<file path="src/rtl/uart_dac_cmd_rx_pkg.sv">
// Shared definitions for the DAC command receiver: the frame header byte,
// the receiver state encoding and the frame checksum rule.
package uart_dac_cmd_rx_pkg;

  // The readback transmitter uses the same start byte.
  localparam logic [7:0] HEADER_BYTE = 8'hA5;

  typedef enum logic [2:0] {
    ST_IDLE = 3'd0,
    ST_D0   = 3'd1,
    ST_D1   = 3'd2,
    ST_D2   = 3'd3,
    ST_CHK  = 3'd4,
    ST_HOLD = 3'd5
  } rx_state_e;

  function automatic logic [7:0] frame_checksum(input logic [7:0] b0,
                                                input logic [7:0] b1,
                                                input logic [7:0] b2);
    return b0 ^ b1 ^ b2;
  endfunction

endpackage

</file>
<file path="src/rtl/uart_frame_timer.sv">
// Inter-byte idle timer: counts clocks while run is high, clears on clr and
// flags expiry once TIMEOUT_CYC-1 is reached. Saturates instead of wrapping.
module uart_frame_timer #(
  parameter int TIMEOUT_CYC = 100_000
) (
  input  logic clk,
  input  logic rst_n,
  input  logic run,
  input  logic clr,
  output logic expired
);

  localparam int TW = $clog2(TIMEOUT_CYC) + 1;
  localparam logic [TW-1:0] LAST = TW'(TIMEOUT_CYC - 1);

  logic [TW-1:0] count_q, count_d;

  always_comb begin
    count_d = count_q;
    if (clr) begin
      count_d = '0;
    end else if (run && (count_q != LAST)) begin
      count_d = count_q + TW'(1);
    end
  end

  always_ff @(posedge clk or negedge rst_n) begin
    if (!rst_n) begin
      count_q <= '0;
    end else begin
      count_q <= count_d;
    end
  end

  assign expired = run && (count_q == LAST);

endmodule

</file>
<file path="src/rtl/uart_dac_cmd_rx.sv">
// Assembles framed 24-bit DAC command words (header, 3 data bytes MSB-first,
// XOR checksum) from UART byte strobes and hands them out on valid/ready.
module uart_dac_cmd_rx
  import uart_dac_cmd_rx_pkg::*;
#(
  parameter int          CLK_FREQ    = 50_000_000,
  parameter int          TIMEOUT_CYC = CLK_FREQ / 500,
  parameter logic [7:0]  HEADER      = HEADER_BYTE
) (
  input  logic        clk,
  input  logic        rst_n,
  input  logic        rx_done,
  input  logic [7:0]  rx_data,
  output logic [23:0] cmd_data,
  output logic        cmd_valid,
  input  logic        cmd_ready,
  output logic        err_timeout,
  output logic        err_checksum,
  output logic        err_overrun
);

  rx_state_e   state_q, state_d;
  logic [7:0]  b0_q, b0_d, b1_q, b1_d, b2_q, b2_d;
  logic [23:0] cmd_data_q, cmd_data_d;
  logic        err_timeout_q, err_timeout_d;
  logic        err_checksum_q, err_checksum_d;
  logic        err_overrun_q, err_overrun_d;
  logic        timer_run, timer_clr, timer_expired;

  // Any strobe restarts the idle window, including the header that enters D0.
  assign timer_run = (state_q == ST_D0) || (state_q == ST_D1) ||
                     (state_q == ST_D2) || (state_q == ST_CHK);
  assign timer_clr = rx_done || !timer_run;

  uart_frame_timer #(
    .TIMEOUT_CYC(TIMEOUT_CYC)
  ) u_timer (
    .clk    (clk),
    .rst_n  (rst_n),
    .run    (timer_run),
    .clr    (timer_clr),
    .expired(timer_expired)
  );

  always_comb begin
    state_d        = state_q;
    b0_d           = b0_q;
    b1_d           = b1_q;
    b2_d           = b2_q;
    cmd_data_d     = cmd_data_q;
    err_timeout_d  = 1'b0;
    err_checksum_d = 1'b0;
    err_overrun_d  = 1'b0;
    case (state_q)
      ST_IDLE: begin
        if (rx_done && (rx_data == HEADER)) state_d = ST_D0;
      end
      ST_D0: begin
        if (rx_done) begin
          b0_d    = rx_data;
          state_d = ST_D1;
        end else if (timer_expired) begin
          err_timeout_d = 1'b1;
          state_d       = ST_IDLE;
        end
      end
      ST_D1: begin
        if (rx_done) begin
          b1_d    = rx_data;
          state_d = ST_D2;
        end else if (timer_expired) begin
          err_timeout_d = 1'b1;
          state_d       = ST_IDLE;
        end
      end
      ST_D2: begin
        if (rx_done) begin
          b2_d    = rx_data;
          state_d = ST_CHK;
        end else if (timer_expired) begin
          err_timeout_d = 1'b1;
          state_d       = ST_IDLE;
        end
      end
      ST_CHK: begin
        if (rx_done) begin
          if (rx_data == frame_checksum(b0_q, b1_q, b2_q)) begin
            cmd_data_d = {b0_q, b1_q, b2_q};
            state_d    = ST_HOLD;
          end else begin
            err_checksum_d = 1'b1;
            state_d        = ST_IDLE;
          end
        end else if (timer_expired) begin
          err_timeout_d = 1'b1;
          state_d       = ST_IDLE;
        end
      end
      ST_HOLD: begin
        // A byte arriving with the accepting handshake is judged as in IDLE.
        if (cmd_ready) begin
          state_d = (rx_done && (rx_data == HEADER)) ? ST_D0 : ST_IDLE;
        end else if (rx_done) begin
          err_overrun_d = 1'b1;
        end
      end
      default: state_d = ST_IDLE;
    endcase
  end

  always_ff @(posedge clk or negedge rst_n) begin
    if (!rst_n) begin
      state_q        <= ST_IDLE;
      b0_q           <= '0;
      b1_q           <= '0;
      b2_q           <= '0;
      cmd_data_q     <= '0;
      err_timeout_q  <= 1'b0;
      err_checksum_q <= 1'b0;
      err_overrun_q  <= 1'b0;
    end else begin
      state_q        <= state_d;
      b0_q           <= b0_d;
      b1_q           <= b1_d;
      b2_q           <= b2_d;
      cmd_data_q     <= cmd_data_d;
      err_timeout_q  <= err_timeout_d;
      err_checksum_q <= err_checksum_d;
      err_overrun_q  <= err_overrun_d;
    end
  end

  assign cmd_data     = cmd_data_q;
  assign cmd_valid    = (state_q == ST_HOLD);
  assign err_timeout  = err_timeout_q;
  assign err_checksum = err_checksum_q;
  assign err_overrun  = err_overrun_q;

endmodule

</file>
<file path="config.mk">
export PLATFORM = asap7
export DESIGN_NAME = uart_dac_cmd_rx
export DESIGN_NICKNAME = d
export VERILOG_FILES = /design/src/rtl/uart_dac_cmd_rx_pkg.sv /design/src/rtl/uart_frame_timer.sv /design/src/rtl/uart_dac_cmd_rx.sv
export SDC_FILE = /design/constraint.sdc
export NUM_CORES = 1
export LEC_CHECK = 0
export ABC_AREA = 1
export BUFFER_PORTS_ARGS = -buffer_cell BUFx2_ASAP7_75t_R
export CAP_MARGIN = 20
export CORE_MARGIN = 1
export CORE_UTILIZATION = 45
export CORNER = TC
export CTS_BUF_LIST = BUFx16f_ASAP7_75t_R
export CTS_CLUSTER_SIZE = 30
export DETAILED_ROUTE_END_ITERATION = 8
export SETUP_SLACK_MARGIN = 5.0
export SYNTH_ARGS = -nofsm -noshare
export SYNTH_HDL_FRONTEND = slang
export SYNTH_SLANG_ARGS = --single-unit
</file>
<file path="constraint.sdc">
# times in ps, capacitances in fF
create_clock -name clk -period 461 [get_ports clk]
set_input_delay 69.15 -clock clk [delete_from_list [all_inputs] [get_ports clk]]
set_output_delay 69.15 -clock clk [all_outputs]
set_load 1 [all_outputs]
</file>
<file path="asap7_excerpts/config.mk">
# Excerpt of asap7/config.mk
# A value set with ?= is a default, which the design's own settings replace.
export DONT_USE_CELLS          = *x1p*_ASAP7* *xp*_ASAP7*
export DONT_USE_CELLS          += SDF* ICG*
export MIN_ROUTING_LAYER       ?= M2
export MIN_CLK_ROUTING_LAYER   ?= M4
export MAX_ROUTING_LAYER       ?= M7
</file>
<file path="asap7_excerpts/tech.lef">
# Excerpt of asap7/lef/asap7_tech_1x_201209.lef
LAYER M1
  TYPE ROUTING ;
  DIRECTION VERTICAL ;
  PITCH 0.036 ;
  WIDTH 0.018 ;
END M1
LAYER M2
  TYPE ROUTING ;
  DIRECTION HORIZONTAL ;
  WIDTH 0.018 ;
  PITCH 0.045 0.036 ;
END M2
LAYER M3
  TYPE ROUTING ;
  DIRECTION VERTICAL ;
  PITCH 0.036 ;
  WIDTH 0.018 ;
END M3
LAYER M4
  TYPE ROUTING ;
  DIRECTION HORIZONTAL ;
  PITCH 0.048 ;
  WIDTH 0.024 ;
END M4
LAYER M5
  TYPE ROUTING ;
  DIRECTION VERTICAL ;
  PITCH 0.048 ;
  WIDTH 0.024 ;
END M5
LAYER M6
  TYPE ROUTING ;
  DIRECTION HORIZONTAL ;
  PITCH 0.064 ;
  WIDTH 0.032 ;
END M6
LAYER M7
  TYPE ROUTING ;
  DIRECTION VERTICAL ;
  PITCH 0.064 ;
  WIDTH 0.032 ;
  TYPE ROUTING ;
  DIRECTION VERTICAL ;
END M7
# Excerpt of asap7/lef/asap7sc7p5t_28_R_1x_220121a.lef
SITE asap7sc7p5t
  CLASS CORE ;
  SIZE 0.054 BY 0.270 ;
END asap7sc7p5t
</file>
<file path="asap7_excerpts/setRC.tcl">
# Excerpt of asap7/setRC.tcl
# kohm/um and fF/um, for estimates until the routed wires are extracted.
set_layer_rc -layer M2 -resistance 4.62311E-02 -capacitance 1.84542E-01
set_layer_rc -layer M3 -resistance 3.63251E-02 -capacitance 1.53955E-01
set_layer_rc -layer M4 -resistance 2.03083E-02 -capacitance 1.89434E-01
set_layer_rc -layer M5 -resistance 1.93005E-02 -capacitance 1.71593E-01
set_layer_rc -layer M6 -resistance 1.18619E-02 -capacitance 1.76146E-01
set_layer_rc -layer M7 -resistance 1.25311E-02 -capacitance 1.47030E-01
set_wire_rc -signal -resistance 3.23151E-02 -capacitance 1.73323E-01
set_wire_rc -clock -resistance 5.13971E-02 -capacitance 1.44549E-01
</file>
<file path="asap7_excerpts/cells.lib">
/* Excerpt of the cell library that the flow read, with its values unchanged. It holds, for a
   selection of cell families, the type with the most total area after synthesis (run 1). It also
   covers part of the worst setup path after synthesis (run 1). Delay tables are given for some arcs
   of that path. All files have the units and conditions of the first. Everything else is left out.
   */
/* asap7/lib/NLDM/asap7sc7p5t_OA_RVT_TT_nldm_211120.lib.gz */
library (asap7sc7p5t_OA_RVT_TT_nldm_211120) {
  delay_model : table_lookup;
  capacitive_load_unit (1,ff);
  leakage_power_unit : "1pW";
  time_unit : "1ps";
  voltage_unit : "1V";
  nom_temperature : 25;
  nom_voltage : 0.7;
  operating_conditions (PVT_0P7V_25C) {
    process : 1;
    temperature : 25;
    voltage : 0.7;
  }
  cell (OAI21x1_ASAP7_75t_R) {
    area : 0.11664;
    leakage_power () {
      value : 140.085;
    }
    pin (Y) {
      direction : output;
      function : "(!A1 * !A2) + (!B)";
    }
    pin (A1) {
      direction : input;
      capacitance : 1.1124;
    }
    pin (A2) {
      direction : input;
      capacitance : 0.952497;
    }
    pin (B) {
      direction : input;
      capacitance : 1.25069;
    }
  }
}
/* asap7/lib/NLDM/asap7sc7p5t_SEQ_RVT_TT_nldm_220123.lib */
library (asap7sc7p5t_SEQ_RVT_TT_nldm_220123) {
  lu_table_template (delay_template_7x7) {
    variable_1 : input_net_transition;
    variable_2 : total_output_net_capacitance;
  }
  cell (DFFASRHQNx1_ASAP7_75t_R) {
    area : 0.37908;
    leakage_power () {
      value : 288.555;
    }
    pin (QN) {
      direction : output;
      function : "IQN";
      timing () {
        related_pin : "CLK";
        timing_sense : non_unate;
        timing_type : rising_edge;
        cell_fall (delay_template_7x7) {
          index_1 ("5, 10, 20, 40, 80, 160, 320");
          index_2 ("0.72, 1.44, 2.88, 5.76, 11.52, 23.04, 46.08");
          values ( \
            "52.3163, 58.133, 67.2161, 80.6453, 102.26, 141.037, 216.121", \
            "54.0278, 59.8579, 68.9454, 82.3745, 103.994, 142.767, 217.848", \
            "57.3852, 63.2169, 72.3062, 85.7377, 107.359, 146.133, 221.215", \
            "63.0432, 68.8819, 77.9739, 91.4094, 113.046, 151.79, 226.828", \
            "71.2421, 77.1001, 86.1947, 99.6339, 121.274, 160.028, 235.072", \
            "82.509, 88.3227, 97.4044, 110.844, 132.466, 171.227, 246.26", \
            "97.6352, 103.419, 112.47, 125.896, 147.549, 186.348, 261.403" \
          );
        }
      }
    }
    pin (CLK) {
      direction : input;
      capacitance : 0.462899;
    }
    pin (D) {
      direction : input;
      capacitance : 0.561679;
    }
    pin (RESETN) {
      direction : input;
      capacitance : 0.73979;
    }
    pin (SETN) {
      direction : input;
      capacitance : 1.07945;
    }
    ff (IQN,IQNN) {
      clear : "!SETN";
      clocked_on : "CLK";
      next_state : "!D";
      preset : "!RESETN";
    }
  }
}
/* asap7/lib/NLDM/asap7sc7p5t_SIMPLE_RVT_TT_nldm_211120.lib.gz */
library (asap7sc7p5t_SIMPLE_RVT_TT_nldm_211120) {
  lu_table_template (delay_template_7x7_x1) {
    variable_1 : input_net_transition;
    variable_2 : total_output_net_capacitance;
  }
  cell (NAND2x2_ASAP7_75t_R) {
    area : 0.1458;
    pin (Y) {
      direction : output;
      function : "(!A) + (!B)";
      timing () {
        related_pin : "B";
        timing_sense : negative_unate;
        timing_type : combinational;
        cell_rise (delay_template_7x7_x1) {
          index_1 ("5, 10, 20, 40, 80, 160, 320");
          index_2 ("1.44, 2.88, 5.76, 11.52, 23.04, 46.08, 92.16");
          values ( \
            "8.55846, 11.6375, 17.5814, 29.141, 52.0179, 97.6616, 188.907", \
            "10.295, 13.3457, 19.2224, 30.8196, 53.7091, 99.3381, 190.594", \
            "13.4508, 16.9193, 22.8014, 34.3481, 57.3793, 103.087, 194.19", \
            "17.9853, 22.6464, 30.0821, 42.0118, 64.8345, 110.384, 201.503", \
            "24.4276, 30.8978, 40.9095, 56.0028, 79.8764, 125.16, 216.191", \
            "33.6499, 42.5444, 56.2274, 77.4247, 108.551, 155.981, 247.081", \
            "47.8284, 59.1631, 78.1231, 107.036, 149.713, 212.42, 307.624" \
          );
        }
      }
    }
    pin (A) {
      direction : input;
      capacitance : 1.92205;
    }
    pin (B) {
      direction : input;
      capacitance : 2.03952;
    }
  }
  cell (NAND3x1_ASAP7_75t_R) {
    area : 0.16038;
    leakage_power () {
      value : 116.986;
    }
    pin (Y) {
      direction : output;
      function : "(!A) + (!B) + (!C)";
    }
    pin (A) {
      direction : input;
      capacitance : 1.29358;
    }
    pin (B) {
      direction : input;
      capacitance : 1.26033;
    }
    pin (C) {
      direction : input;
      capacitance : 1.208;
    }
  }
}
</file>
Use of the excerpt's cells after synthesis (run 1)
{"lib_cell": "DFFASRHQNx1", "n": 72, "total_area_um2": 27.294}
{"lib_cell": "NAND3x1", "n": 26, "total_area_um2": 4.170}
{"lib_cell": "OAI21x1", "n": 31, "total_area_um2": 3.616}
{"lib_cell": "NAND2x2", "n": 22, "total_area_um2": 3.208}
{"lib_cell": "other types (28)", "n": 274, "total_area_um2": 24.144}
{"lib_cell": "total", "n": 425, "total_area_um2": 62.432}

Slew, load and delay along the worst setup path after synthesis (run 1)
Ideal clock, no wire load.
{"block": "synth_launch", "kind": "register to register", "launch_clk_at_ps": 0.0}
{"lib_cell": "DFFASRHQNx1", "arc": "CLK -> QN", "edge_in_out": "rise -> fall", "input_transition_ps": 0.0, "load_cap_fF": 3.12, "arc_delay_ps": 66.6, "t_out_ps": 66.6}
{"lib_cell": "XOR2x1", "arc": "A -> Y", "edge_in_out": "fall -> fall", "input_transition_ps": 39.7, "load_cap_fF": 0.96, "arc_delay_ps": 31.9, "t_out_ps": 98.5}
{"lib_cell": "XOR2x2", "arc": "B -> Y", "edge_in_out": "fall -> rise", "input_transition_ps": 17.4, "load_cap_fF": 0.96, "arc_delay_ps": 35.6, "t_out_ps": 134.1}
{"lib_cell": "NOR2x1", "arc": "A -> Y", "edge_in_out": "rise -> fall", "input_transition_ps": 10.7, "load_cap_fF": 2.04, "arc_delay_ps": 15.2, "t_out_ps": 149.3}
{"lib_cell": "NAND2x2", "arc": "B -> Y", "edge_in_out": "fall -> rise", "input_transition_ps": 19.4, "load_cap_fF": 2.05, "arc_delay_ps": 14.7, "t_out_ps": 164.0}
{"lib_cell": "NOR2x2", "arc": "B -> Y", "edge_in_out": "rise -> fall", "input_transition_ps": 17.9, "load_cap_fF": 13.45, "arc_delay_ps": 31.9, "t_out_ps": 195.9}
{"lib_cell": "INVx6", "arc": "A -> Y", "edge_in_out": "fall -> rise", "input_transition_ps": 51.2, "load_cap_fF": 9.45, "arc_delay_ps": 23.1, "t_out_ps": 219.0}
{"lib_cell": "BUFx12f", "arc": "A -> Y", "edge_in_out": "rise -> rise", "input_transition_ps": 26.7, "load_cap_fF": 9.52, "arc_delay_ps": 23.5, "t_out_ps": 242.5}
{"lib_cell": "OAI21x1", "arc": "A2 -> Y", "edge_in_out": "rise -> fall", "input_transition_ps": 12.8, "load_cap_fF": 2.04, "arc_delay_ps": 13.6, "t_out_ps": 256.1}
{"lib_cell": "NAND2x2", "arc": "B -> Y", "edge_in_out": "fall -> rise", "input_transition_ps": 21.1, "load_cap_fF": 0.56, "arc_delay_ps": 11.5, "t_out_ps": 267.7}
{"block": "synth_path_end", "arrival_time_ps": 267.7, "t_required_ps": 437.9, "path_slack_ps": 170.2}

==> implementation parameters, run 1 <==
Parameter                              Value

Floorplan
  Ports placed on the boundary ... 40
  Std-Cell Core Area ... 136 um^2
  Starting density of the core ... 0.459
  X dimension of the die ... 13.8 um
  Number of rows in the core area ... 43
  Area enclosed by the die boundary ... 190 um^2
  Die Span Y ... 13.8 um

Finish
  Number of antenna cells inserted ... 0
  Post-layout nets ... 548
  Share of cells above drive strength 1 ... 0.238
  Reg area ... 27.3 um^2
  Core Util, Final ... 0.538
  Area growth from synthesis to layout ... 17.2%
  Combined area of the multi-input logic cells ... 30.2 um^2
  Number of fill cells in the layout ... 742

Clock tree
  Post-CTS Setup Inserts ... 0
  Root Buffer ... BUFx16f
  CTS tree ... built
  Clk sinks ... 72
  Worst-Skew Late Latency ... 47 ps
  Number of resized instances in the post-cts repair step ... 0
  CTS buffer count ... 9
  Max Root-Sink Buffers ... 2
  Post-CTS Hold Fix Bufs ... 0
  Clock transition at the register clock pins on the worst setup and hold paths after CTS ... 11 ps
  Number of H-tree branching levels ... 3

Logic synthesis
  Netlist Area Pre-Place ... 62.4 um^2
  Ys async rst share ... 1.00
  Instance count of the mapped netlist ... 425
  Main synth FF type ... DFFASRHQNx1
  Synth Area per Inst ... 0.147 um^2
  Count of distinct cell types in the synthesized netlist ... 32
  Largest cells by area after synthesis ... DFFASRHQNx1, NAND3x1, OAI21x1
  Post-synthesis sequential element count ... 72
  Dominant cell type by area after synthesis ... DFFASRHQNx1
  Post-synth top area share ... 0.437
  Part of the Yosys area used for sequential elements ... 0.437
  Library cell with the highest instance count after synthesis ... DFFASRHQNx1
  Post-synth top cells ... DFFASRHQNx1, INVx1, NOR2x1
  Syn. warnings ... 1

Timing
  Total Negative Setup Slacks ... 0 ps
  Setup Skew ... 3.33 ps
  Time the final worst path needs with I/O delays and setup ... 352 ps
  Count of pins over their slew limit ... 0
  Final Setup Violations ... 0
  Hold violation count in the final report ... 0
  Max Clk Rate ... 2840 MHz
  Final period util ... 0.763
  Transition at the pin with the smallest max-transition slack ... 208 ps
  Unrepaired setup endpoints after global routing ... false
  Worst rel slew slack ... 0.351

Global routing
  Wire length of the first global-routing pass ... 1.76 mm
  GRT Residual Overflow ... 0
  Global routing usage on M4 ... 0.0186
  Layer with the highest usage after global routing ... M2
  Vias in the first global route ... 3576
  M3 track demand over resource ... 0.128
  M2 routing resource usage after global routing ... 0.179
  Pin count of the biggest net entering global routing ... 46
  Overall Global Routing Usage ... 0.0713

Place
  Last weighted congestion value of the routability-driven placer ... 0.539
  Post-detailed-placement half-perimeter wirelength ... 775 um
  Port Buffer Count ... 39

Min path
  Hold path cells ... 2
  Worst hold endpoint ... b2_q[6]$_DFFE_PN0P_
  Type of the worst min-delay path ... in2reg
  Hold Path Origin ... rx_data[6]

Critical path
  Number of gates on the worst path with buffers counted ... 8
  Worst reg2reg startpoint ... b2_q[5]$_DFFE_PN0P_
  Data required, critical path ... 488 ps
  Critical Path, Cell by Cell ... XOR2x1, XOR2x2, NOR2x1, NAND2x2, NOR2x2, INVx6, OAI21x1, NAND2x2
  Logic depth of the worst register-to-register path ... 8
  Largest delay contributor family on the critical path ... simple AND/OR/NAND/NOR gates
  CP arrival ... 379 ps
  Reg2Reg Capture Point ... cmd_data[16]$_DFFE_PN0P_
  Worst reg2reg setup slack ... 109 ps
  Slowest stage cell on the critical path ... DFFASRHQNx1
  Crit path buf inv count ... 1
  CP Capture Type ... flop
  Cell repeated most along the worst path ... NAND2x2
  Critical Path Max Stage Delay ... 73 ps
  Critical path launch point type ... flop
  Type of the setup path with the least slack ... reg2reg
  Largest fanout on the critical path ... 25

Power and ir drop
  Cell area power density ... 10200 nW/um^2
  Maximum resistive drop on vdd ... 0.00276 V
  Tot Pwr ... 749 uW
  Static leakage ... 50.9 nW

Drt
  Number of optimization iterations in the first detailed-route pass ... 4
  Total via count after detailed routing ... 3761
  Remaining number of nets flagged by the antenna check after routing ... 0
  Iteration-0 DRC count of the detailed router ... 61
  Average via count per standard cell ... 6.00
  Average wire per standard cell ... 1.65 um
  Detailed Route WL ... 1.04 mm
  Post-route DRC violation count ... 0

Run status
  Result of the run ... complete, no violations

Job
  MaxCap Viol Count ... 0
routing by layer:
metal	vias to the layer above	wire [um]	part of all wire
M3	134	471	0.46
M5	0	33	0.032
M6	0	0	0
M7	-	0	0
M1	1450	-	-
M4	31	58	0.056
M2	2146	471	0.46
kinds of logic after synthesis:
kind of cell	after synthesis	share of synthesized area
AOI/OAI and AO/OA	77	0.128
xor gates and xnor gates	29	0.0780
buffers and inverters	89	0.0789
DFF	72	0.437
other	1	0.000701
and+or+nand+nor	157	0.277
area by class of cell:
| cell class | instances | area share |
|---|---|---|
| clock buffers | 9 | 0.0395 |
| clock inverters | 7 | 0.00638 |
| inverters | 75 | 0.0464 |
| multi-input cells | 263 | 0.412 |
| flip-flops and latches | 72 | 0.373 |
| well taps | 86 | 0.0343 |
| tie cells | 72 | 0.0430 |
| repair buffers | 43 | 0.0452 |
report_power, final:
part	internal, mW	switching [mW]
registers	0.187	0.0376
logic	0.140	0.163
clock network	0.138	0.0828
layout by cell type, fill, tap and decap left out, drive strengths merged:
master,n
AND5,1
XOR2,21
AOI21,7
NAND3,26
BUF,52
OR2,3
TIEHI,72
AO22,1
OAI21,31
OR3,3
DFFASRHQN,72
INV,82
AND4,8
AND3,10
AND2,22
NAND2,42
AOI211,1
AO21,36
XNOR2,8
NOR2,42
OA21,1
worst register-to-register path: stages (launching register included):
cell	delay (ps)
DFFASRHQNx1	73
XOR2x1	33
XOR2x2	36
NOR2x1	15
NAND2x2	16
NOR2x2	52
INVx6	56
OAI21x1	35
NAND2x2	16
worst max path at each step:
stage,end,slack (ps),from
final,cmd_data[16]$_DFFE_PN0P_,109,b2_q[5]$_DFFE_PN0P_
after CTS,cmd_data[17]$_DFFE_PN0P_,113,b2_q[4]$_DFFE_PN0P_
after floorplan,cmd_data[5]$_DFFE_PN0P_,170,b2_q[5]$_DFFE_PN0P_
after detailed placement,cmd_data[17]$_DFFE_PN0P_,93,rx_data[4]
after global placement,cmd_data[17]$_DFFE_PN0P_,96,rx_data[4]
after global routing,cmd_data[18]$_DFFE_PN0P_,96,b2_q[5]$_DFFE_PN0P_
sequential cells by signal, indices dropped and copies added, names as in the netlist:
register / cells
b2_q: 8
cmd_data: 24
err_timeout: 1
u_timer.count_q: 18
err_checksum: 1
b1_q: 8
err_overrun: 1
b0_q: 8
state_q: 3
metrics by stage:
stage               std cells  hold slack (ps)  setup WS [ps]  instance area [um^2]
floorplan                 496             48.0            170                  65.5
global placement          611             58.2           95.7                  69.8
detailed placement        611             59.2           93.3                  69.8
CTS                       627             47.4            113                  73.2
global route              627             49.2           96.0                  73.2
finish                    627             49.2            109                  73.2
No activity file was read; power rests on OpenSTA's default activity.
==> inputs of run 2 (changes only) <==
clock period = 360 ps   (was 461 ps; I/O delays follow)
==> run 2 against run 1 <==
  * Critical path depth stayed put
  * Clock-buffer cell count stayed put
  * Die area stayed put
  * Combinational power is 29% higher
  * Clock skew is 0.66 ps higher
  * Non-clock buffer count is 3 higher
  * Clock power is 23% higher
  * Worst setup slack worse by 52 ps
  * Largest power group unchanged
  * Register-to-register slack worse by 52 ps
  * Sequential cell count stayed put
  * Via count is 1.4% lower
  * Largest cell class unchanged
==> implementation parameters, run 2 (synthesis gave the netlist of run 1 again) <==
Parameter                              Value

Finish
  Core Util, Final ... 0.538 (about the same)
  Commonest non-fill, non-tap cells in the layout ... INVx1, DFFASRHQNx1, TIEHIx1, BUFx2, NOR2x1 (unchanged)
  Number of fill cells in the layout ... 728 (was 742)
  Cell area after layout ... 73.2 um^2 (about the same)
  Non-filler instance count after layout ... 628 (was 627)
  Post-layout nets ... 551 (was 548)
  Flip-flop count of the largest register after layout ... 24 (unchanged)
  Commonest non-fill, non-tap cell in the layout ... INVx1
  Area growth from synthesis to layout ... 17.3% (was 17.2%)
  Share of cells above drive strength 1 ... 0.236 (was 0.238)
  Number of antenna cells inserted ... 0 (unchanged)

Timing
  Count of pins over their slew limit ... 0 (unchanged)
  Unrepaired setup endpoints after global routing ... false (unchanged)
  Worst rel slew slack ... 0.562 (was 0.351)
  Max Clk Rate ... 3300 MHz (was 2840 MHz)
  Worst Setup Slack, final ... 57.3 ps (was 109 ps)
  Final period util ... 0.841 (was 0.763)
  Time the final worst path needs with I/O delays and setup ... 303 ps (was 352 ps)
  Setup Skew ... 3.99 ps (was 3.33 ps)
  Final Setup Violations ... 0 (unchanged)
  Hold violation count in the final report ... 0 (unchanged)
  Total Negative Setup Slacks ... 0 ps (unchanged)
  Transition at the pin with the smallest max-transition slack ... 140 ps (was 208 ps)

Critical path
  CP arrival ... 331 ps (was 379 ps)
  Slowest stage cell on the critical path ... DFFASRHQNx1 (unchanged)
  Critical Path, Cell by Cell ... NOR2x1, NAND2x1, NOR2x2, NAND2x2, NOR2x2, NAND2x1, OR2x2, AND3x2 (was XOR2x1, XOR2x2, NOR2x1, NAND2x2, NOR2x2, INVx6, OAI21x1, NAND2x2)
  Critical Path Max Stage Delay ... 66 ps (was 73 ps)
  Worst reg2reg setup slack ... 57 ps (was 109 ps)
  Largest fanout on the critical path ... 10 (was 25)
  CP Capture Type ... flop (unchanged)
  Type of the setup path with the least slack ... reg2reg (unchanged)
  Data required, critical path ... 388 ps (was 488 ps)
  Critical path launch point type ... flop (unchanged)

Min path
  Type of the worst min-delay path ... in2async (was in2reg)

Power and ir drop
  Maximum resistive drop on vdd ... 0.00356 V (was 0.00276 V)
  Cell area power density ... 13000 nW/um^2 (was 10200 nW/um^2)
  Static leakage ... 51.2 nW (was 50.9 nW)

Drt
  Remaining number of nets flagged by the antenna check after routing ... 0 (unchanged)
  Post-route DRC violation count ... 0 (unchanged)
  Iteration-0 DRC count of the detailed router ... 110 (was 61)
  Average via count per standard cell ... 5.90 (was 6.00)
  Number of optimization iterations in the first detailed-route pass ... 3 (was 4)
  Total via count after detailed routing ... 3707 (was 3761)
  Detailed Route WL ... 1.03 mm (was 1.04 mm)
  Average wire per standard cell ... 1.64 um (was 1.65 um)

Global routing
  Vias in the first global route ... 3453 (was 3576)
  M2 routing resource usage after global routing ... 0.179 (about the same)
  M3 track demand over resource ... 0.121 (was 0.128)
  Pin count of the biggest net entering global routing ... 44 (was 46)
  Global routing usage on M4 ... 0.0191 (was 0.0186)
  Overall Global Routing Usage ... 0.0702 (was 0.0713)
  GRT Residual Overflow ... 0 (unchanged)
  Layer with the highest usage after global routing ... M2 (unchanged)
  Wire length of the first global-routing pass ... 1.72 mm (was 1.76 mm)

Floorplan
  Number of rows in the core area ... 43 (unchanged)
  Die Span Y ... 13.8 um (unchanged)
  Starting density of the core ... 0.459 (unchanged)
  Area enclosed by the die boundary ... 190 um^2 (unchanged)
  Ports placed on the boundary ... 40 (unchanged)
  X dimension of the die ... 13.8 um (unchanged)
  Std-Cell Core Area ... 136 um^2 (unchanged)

Clock tree
  Clock transition at the register clock pins on the worst setup and hold paths after CTS ... 10 ps (was 11 ps)
  Root Buffer ... BUFx16f (unchanged)
  Number of resized instances in the post-cts repair step ... 0 (unchanged)
  Post-CTS Hold Fix Bufs ... 0 (unchanged)
  Number of H-tree branching levels ... 3 (unchanged)
  Max Root-Sink Buffers ... 2 (unchanged)
  CTS tree ... built (unchanged)
  Clk sinks ... 72 (unchanged)
  Post-CTS Setup Inserts ... 0 (unchanged)
  CTS buffer count ... 9 (unchanged)
  Worst-Skew Late Latency ... 47 ps (about the same)

Place
  Instance area after placement ... 70.1 um^2 (was 69.8 um^2)
  Last weighted congestion value of the routability-driven placer ... 0.537 (was 0.539)
  Post-detailed-placement half-perimeter wirelength ... 772 um (was 775 um)
  Port Buffer Count ... 39 (unchanged)
  Worst setup timing slack at the placement stage ... 54.9 ps (was 93.3 ps)
  Placed instance count ... 614 (was 611)

Job
  MaxCap Viol Count ... 0 (unchanged)

Run status
  Result of the run ... complete, no violations (unchanged)
## run 2: final timing paths
path / startpoint / to / cells past startpoint
max: u_timer.count_q[0]$_DFFE_PN0P_ / u_timer.count_q[13]$_DFFE_PN0P_ / 8
min: rst_n / u_timer.count_q[2]$_DFFE_PN0P_ / 1
max reg2reg: u_timer.count_q[0]$_DFFE_PN0P_ / u_timer.count_q[13]$_DFFE_PN0P_ / 8
min reg2reg: u_timer.count_q[10]$_DFFE_PN0P_ / u_timer.count_q[10]$_DFFE_PN0P_ / 1
max in group asynchronous: rst_n / b0_q[5]$_DFFE_PN0P_ / 2
min in group clk: rx_data[4] / b2_q[4]$_DFFE_PN0P_ / 2
## run 2: cell type report
| type | count | area, um^2 | share of cell area |
|---|---|---|---|
| tap | 86 | 2.51 | 0.0342 |
| inverter | 75 | 3.40 | 0.0464 |
| multi-input combinational | 263 | 30.2 | 0.412 |
| tie | 72 | 3.15 | 0.0430 |
| clock buffer | 9 | 2.89 | 0.0394 |
| clock inverter | 5 | 0.248 | 0.00339 |
| timing repair buffer | 46 | 3.57 | 0.0488 |
| sequential | 72 | 27.3 | 0.373 |
## run 2: through the flow
stage | power, mW | hold slack, ps
CTS | 0.957 | 30.3
floorplan | 0.643 | 32.8
global route | 0.983 | 33.1
detailed placement | 0.684 | 59.6
global placement | 0.682 | 58.3
finish | 0.951 | 29.5
## run 2: where the power goes
group | total, mW | switching (mW) | leakage (nW) | internal, mW
sequential | 0.288 | 0.0487 | 10.9 | 0.240
clock | 0.271 | 0.0973 | 4.78 | 0.174
combinational | 0.392 | 0.211 | 35.5 | 0.181
total | 0.951 | 0.357 | 51.2 | 0.594
## run 2: worst max-delay path: cells and delay by family (launching register included)
kind	cells	cell delay, ps
flip-flops	1	66
AND/OR/NAND/NOR	8	215
## run 2: layer usage
layer | share of wire | wire, um
M2 | 0.45 | 464
M3 | 0.44 | 459
M4 | 0.070 | 72
M5 | 0.035 | 36
M6 | 0 | 0
M7 | 0 | 0
==> inputs of run 3 (changes only) <==
ABC_AREA = 0   (was 1)
PLACE_DENSITY = 0.65   (was default)
clock period = 310 ps   (was 360 ps; I/O delays follow)
==> run 3 against run 2 <==
  * Maximum frequency up 3.4%
  * Synthesized area fell by 13%
  * Global-route usage up 0.43 points
  * Synthesized cell count fell by 18%
  * Sequential cell count is the same
  * Design area fell by 9.0%
  * Die area fell by 12%
  * Clock-buffer cell count unchanged
  * First-iteration DRC count shrank 39%
  * Clock power is 19% higher
  * Total power grew 21%
  * Wire length down 5.5%
  * Largest power group unchanged
  * Highest routed layer unchanged
==> implementation parameters, run 3 <==
Parameter                              Value

Logic synthesis
  Netlist Area Pre-Place ... 54.0 um^2 (was 62.4 um^2)
  Largest cells by area after synthesis ... DFFASRHQNx1, AND4x1, AOI21x1 (was DFFASRHQNx1, NAND3x1, OAI21x1)
  Part of the Yosys area used for sequential elements ... 0.505 (was 0.437)
  Post-synth top cells ... DFFASRHQNx1, INVx1, AND4x1 (was DFFASRHQNx1, INVx1, NOR2x1)
  Synth Area per Inst ... 0.156 um^2 (was 0.147 um^2)
  Syn. warnings ... 1 (unchanged)
  Count of distinct cell types in the synthesized netlist ... 28 (was 32)
  Instance count of the mapped netlist ... 347 (was 425)
  Ys async rst share ... 1.00 (unchanged)
  Post-synth top area share ... 0.505 (was 0.437)
  Dominant cell type by area after synthesis ... DFFASRHQNx1 (unchanged)
  Post-synthesis sequential element count ... 72 (unchanged)
  Main synth FF type ... DFFASRHQNx1 (unchanged)
  Library cell with the highest instance count after synthesis ... DFFASRHQNx1 (unchanged)

Clock tree
  CTS buffer count ... 9 (unchanged)
  Worst-Skew Late Latency ... 47 ps (about the same)
  Number of resized instances in the post-cts repair step ... 0 (unchanged)
  Clock transition at the register clock pins on the worst setup and hold paths after CTS ... 11 ps (was 10 ps)
  Post-CTS Setup Inserts ... 0 (unchanged)
  CTS tree ... built (unchanged)
  Number of H-tree branching levels ... 3 (unchanged)
  Max Root-Sink Buffers ... 2 (unchanged)
  Clk sinks ... 72 (unchanged)
  Root Buffer ... BUFx16f (unchanged)
  Post-CTS Hold Fix Bufs ... 0 (unchanged)

Power and ir drop
  Part of the power in the clock network ... 0.280 (was 0.285)
  Maximum resistive drop on vdd ... 0.00944 V (was 0.00356 V)
  Relative contribution of combinational cells to total power ... 0.396 (was 0.412)
  Power Internal ... 770 uW (was 594 uW)
  Net switching power ... 385 uW (was 357 uW)
  Tot Pwr ... 1.15 mW (was 951 uW)
  Proportion of power drawn by flip-flops and latches ... 0.324 (was 0.303)
  Switching power share of the total ... 0.333 (was 0.375)
  Static leakage ... 50.9 nW (was 51.2 nW)
  Cell area power density ... 17300 nW/um^2 (was 13000 nW/um^2)

Critical path
  Type of the setup path with the least slack ... reg2reg (unchanged)
  Launching instance or port of the critical path ... u_timer.count_q[7]$_DFFE_PN0P_ (was u_timer.count_q[0]$_DFFE_PN0P_)
  Critical path launch point type ... flop (unchanged)
  Reg2Reg Capture Point ... u_timer.count_q[17]$_DFFE_PN0P_ (was u_timer.count_q[13]$_DFFE_PN0P_)
  Worst reg2reg setup slack ... 17 ps (was 57 ps)
  CP arrival ... 321 ps (was 331 ps)
  Data required, critical path ... 339 ps (was 388 ps)
  CP Capture Type ... flop (unchanged)
  Largest fanout on the critical path ... 3 (was 10)
  Logic depth of the worst register-to-register path ... 5 (was 8)
  Worst reg2reg startpoint ... u_timer.count_q[7]$_DFFE_PN0P_ (was u_timer.count_q[0]$_DFFE_PN0P_)
  Capturing element of the worst setup path ... u_timer.count_q[17]$_DFFE_PN0P_ (was u_timer.count_q[13]$_DFFE_PN0P_)

Floorplan
  Ports placed on the boundary ... 40 (unchanged)
  X dimension of the die ... 13.0 um (was 13.8 um)
  Std-Cell Core Area ... 118 um^2 (was 136 um^2)
  Die Span Y ... 13.0 um (was 13.8 um)
  Starting density of the core ... 0.459 (about the same)
  Area enclosed by the die boundary ... 168 um^2 (was 190 um^2)
  Number of rows in the core area ... 40 (was 43)

Place
  Last weighted congestion value of the routability-driven placer ... 0.522 (was 0.537)
  Worst setup timing slack at the placement stage ... 21.3 ps (was 54.9 ps)
  Port Buffer Count ... 39 (unchanged)
  Post-detailed-placement half-perimeter wirelength ... 720 um (was 772 um)

Timing
  Max Clk Rate ... 3420 MHz (was 3300 MHz)
  Transition at the pin with the smallest max-transition slack ... 150 ps (was 140 ps)
  Worst Setup Slack, final ... 17.3 ps (was 57.3 ps)
  Unrepaired setup endpoints after global routing ... false (unchanged)
  Total Negative Setup Slacks ... 0 ps (unchanged)
  Setup Skew ... 3.89 ps (was 3.99 ps)
  Final period util ... 0.944 (was 0.841)
  Hold violation count in the final report ... 0 (unchanged)
  Count of pins over their slew limit ... 0 (unchanged)
  Worst hold-check slack ... 11.7 ps (was 29.5 ps)
  Final Setup Violations ... 0 (unchanged)
  Time the final worst path needs with I/O delays and setup ... 293 ps (was 303 ps)
  Worst rel slew slack ... 0.532 (was 0.562)

Finish
  Number of antenna cells inserted ... 0 (unchanged)
  Share of cells above drive strength 1 ... 0.299 (was 0.236)
  Area growth from synthesis to layout ... 23.3% (was 17.3%)
  Commonest non-fill, non-tap cells in the layout ... DFFASRHQNx1, TIEHIx1, INVx1, BUFx2, AND4x1 (was INVx1, DFFASRHQNx1, TIEHIx1, BUFx2, NOR2x1)
  Post-layout nets ... 488 (was 551)
  Flip-flop count of the largest register after layout ... 24 (unchanged)
  Number of fill cells in the layout ... 631 (was 728)

Drt
  Detailed Route WL ... 976 um (was 1.03 mm)
  Number of optimization iterations in the first detailed-route pass ... 3 (unchanged)
  Average via count per standard cell ... 6.43 (was 5.90)
  Average wire per standard cell ... 1.74 um (was 1.64 um)
  Total via count after detailed routing ... 3608 (was 3707)
  Iteration-0 DRC count of the detailed router ... 67 (was 110)
  Post-route DRC violation count ... 0 (unchanged)
  Remaining number of nets flagged by the antenna check after routing ... 0 (unchanged)

Global routing
  Pin count of the biggest net entering global routing ... 54 (was 44)
  Overall Global Routing Usage ... 0.0745 (was 0.0702)
  GRT Residual Overflow ... 0 (unchanged)
  Vias in the first global route ... 3330 (was 3453)
  Wire length of the first global-routing pass ... 1.61 mm (was 1.72 mm)

Run status
  Result of the run ... complete, no violations (unchanged)

Min path
  Type of the worst min-delay path ... in2async (unchanged)

Job
  MaxCap Viol Count ... 0 (unchanged)
-- run 3: area by class of cell --
cell class | count | area [um^2] | area share
Sequential cell | 72 | 27.3 | 0.410
Timing Repair Buffer | 66 | 5.26 | 0.0790
Clock buffer | 9 | 2.89 | 0.0433
Clock inverter | 7 | 0.408 | 0.00613
Inverter | 38 | 1.66 | 0.0250
Multi-Input combinational cell | 217 | 23.6 | 0.355
Tap cell | 80 | 2.33 | 0.0350
Tie cell | 72 | 3.15 | 0.0473
-- run 3: power by group through the flow --
stage	registers, mW	clock network (mW)	logic (mW)
final	0.374	0.323	0.458
after global routing	0.378	0.335	0.477
after CTS	0.374	0.325	0.458
after detailed placement	0.378	0	0.457
after global placement	0.376	0	0.454
after floorplan	0.370	0	0.385
-- run 3: kinds of logic after synthesis --
kind of cell / Yosys count / synth area share
AO/OA/AOI/OAI: 69 / 0.143
XOR/XNOR: 29 / 0.0861
buffers and inverters: 57 / 0.0569
flip-flops: 72 / 0.505
other: 1 / 0.000809
AND/OR/NAND/NOR: 119 / 0.208
-- run 3: worst min-delay path by stage --
stage | startpoint | endpoint | slack (ps) | cells after the start
finish | rst_n | cmd_data[20]$_DFFE_PN0P_ | 12 | 1
global route | rst_n | cmd_data[20]$_DFFE_PN0P_ | 12 | 1
CTS | rst_n | cmd_data[19]$_DFFE_PN0P_ | 12 | 1
detailed placement | cmd_data[16]$_DFFE_PN0P_ | cmd_data[16]$_DFFE_PN0P_ | 58 | 1
global placement | cmd_data[19]$_DFFE_PN0P_ | cmd_data[19]$_DFFE_PN0P_ | 58 | 1
floorplan | rst_n | b0_q[0]$_DFFE_PN0P_ | 25 | 0
-- run 3: metal layers --
| metal | up-vias | routed length (um) | track usage |
|---|---|---|---|
| M1 | 1354 | - | - |
| M2 | 2044 | 384 | 0.173 |
| M3 | 174 | 495 | 0.147 |
| M4 | 36 | 65 | 0.0184 |
| M5 | 0 | 31 | 0.0279 |
| M6 | 0 | 0 | 0 |
| M7 | - | 0 | 0 |
-- run 3: metrics by stage --
| step | cell area [um^2] | utilization | std cells |
|---|---|---|---|
| 3_3_place_gp | 63.3 | 0.538 | 545 |
| 2_1_floorplan | 57.1 | - | 418 |
| 5_1_grt | 66.6 | 0.565 | 561 |
| 6_report | 66.6 | 0.565 | 561 |
| 4_1_cts | 66.6 | 0.565 | 561 |
| 3_5_place_dp | 63.3 | 0.538 | 545 |
-- run 3: worst max-delay path: stages, from the launching register on --
cell         delay (ps)
DFFASRHQNx1          59
OR4x1                47
OR5x1                56
OR5x1                55
XOR2x2               38
AND2x4               18
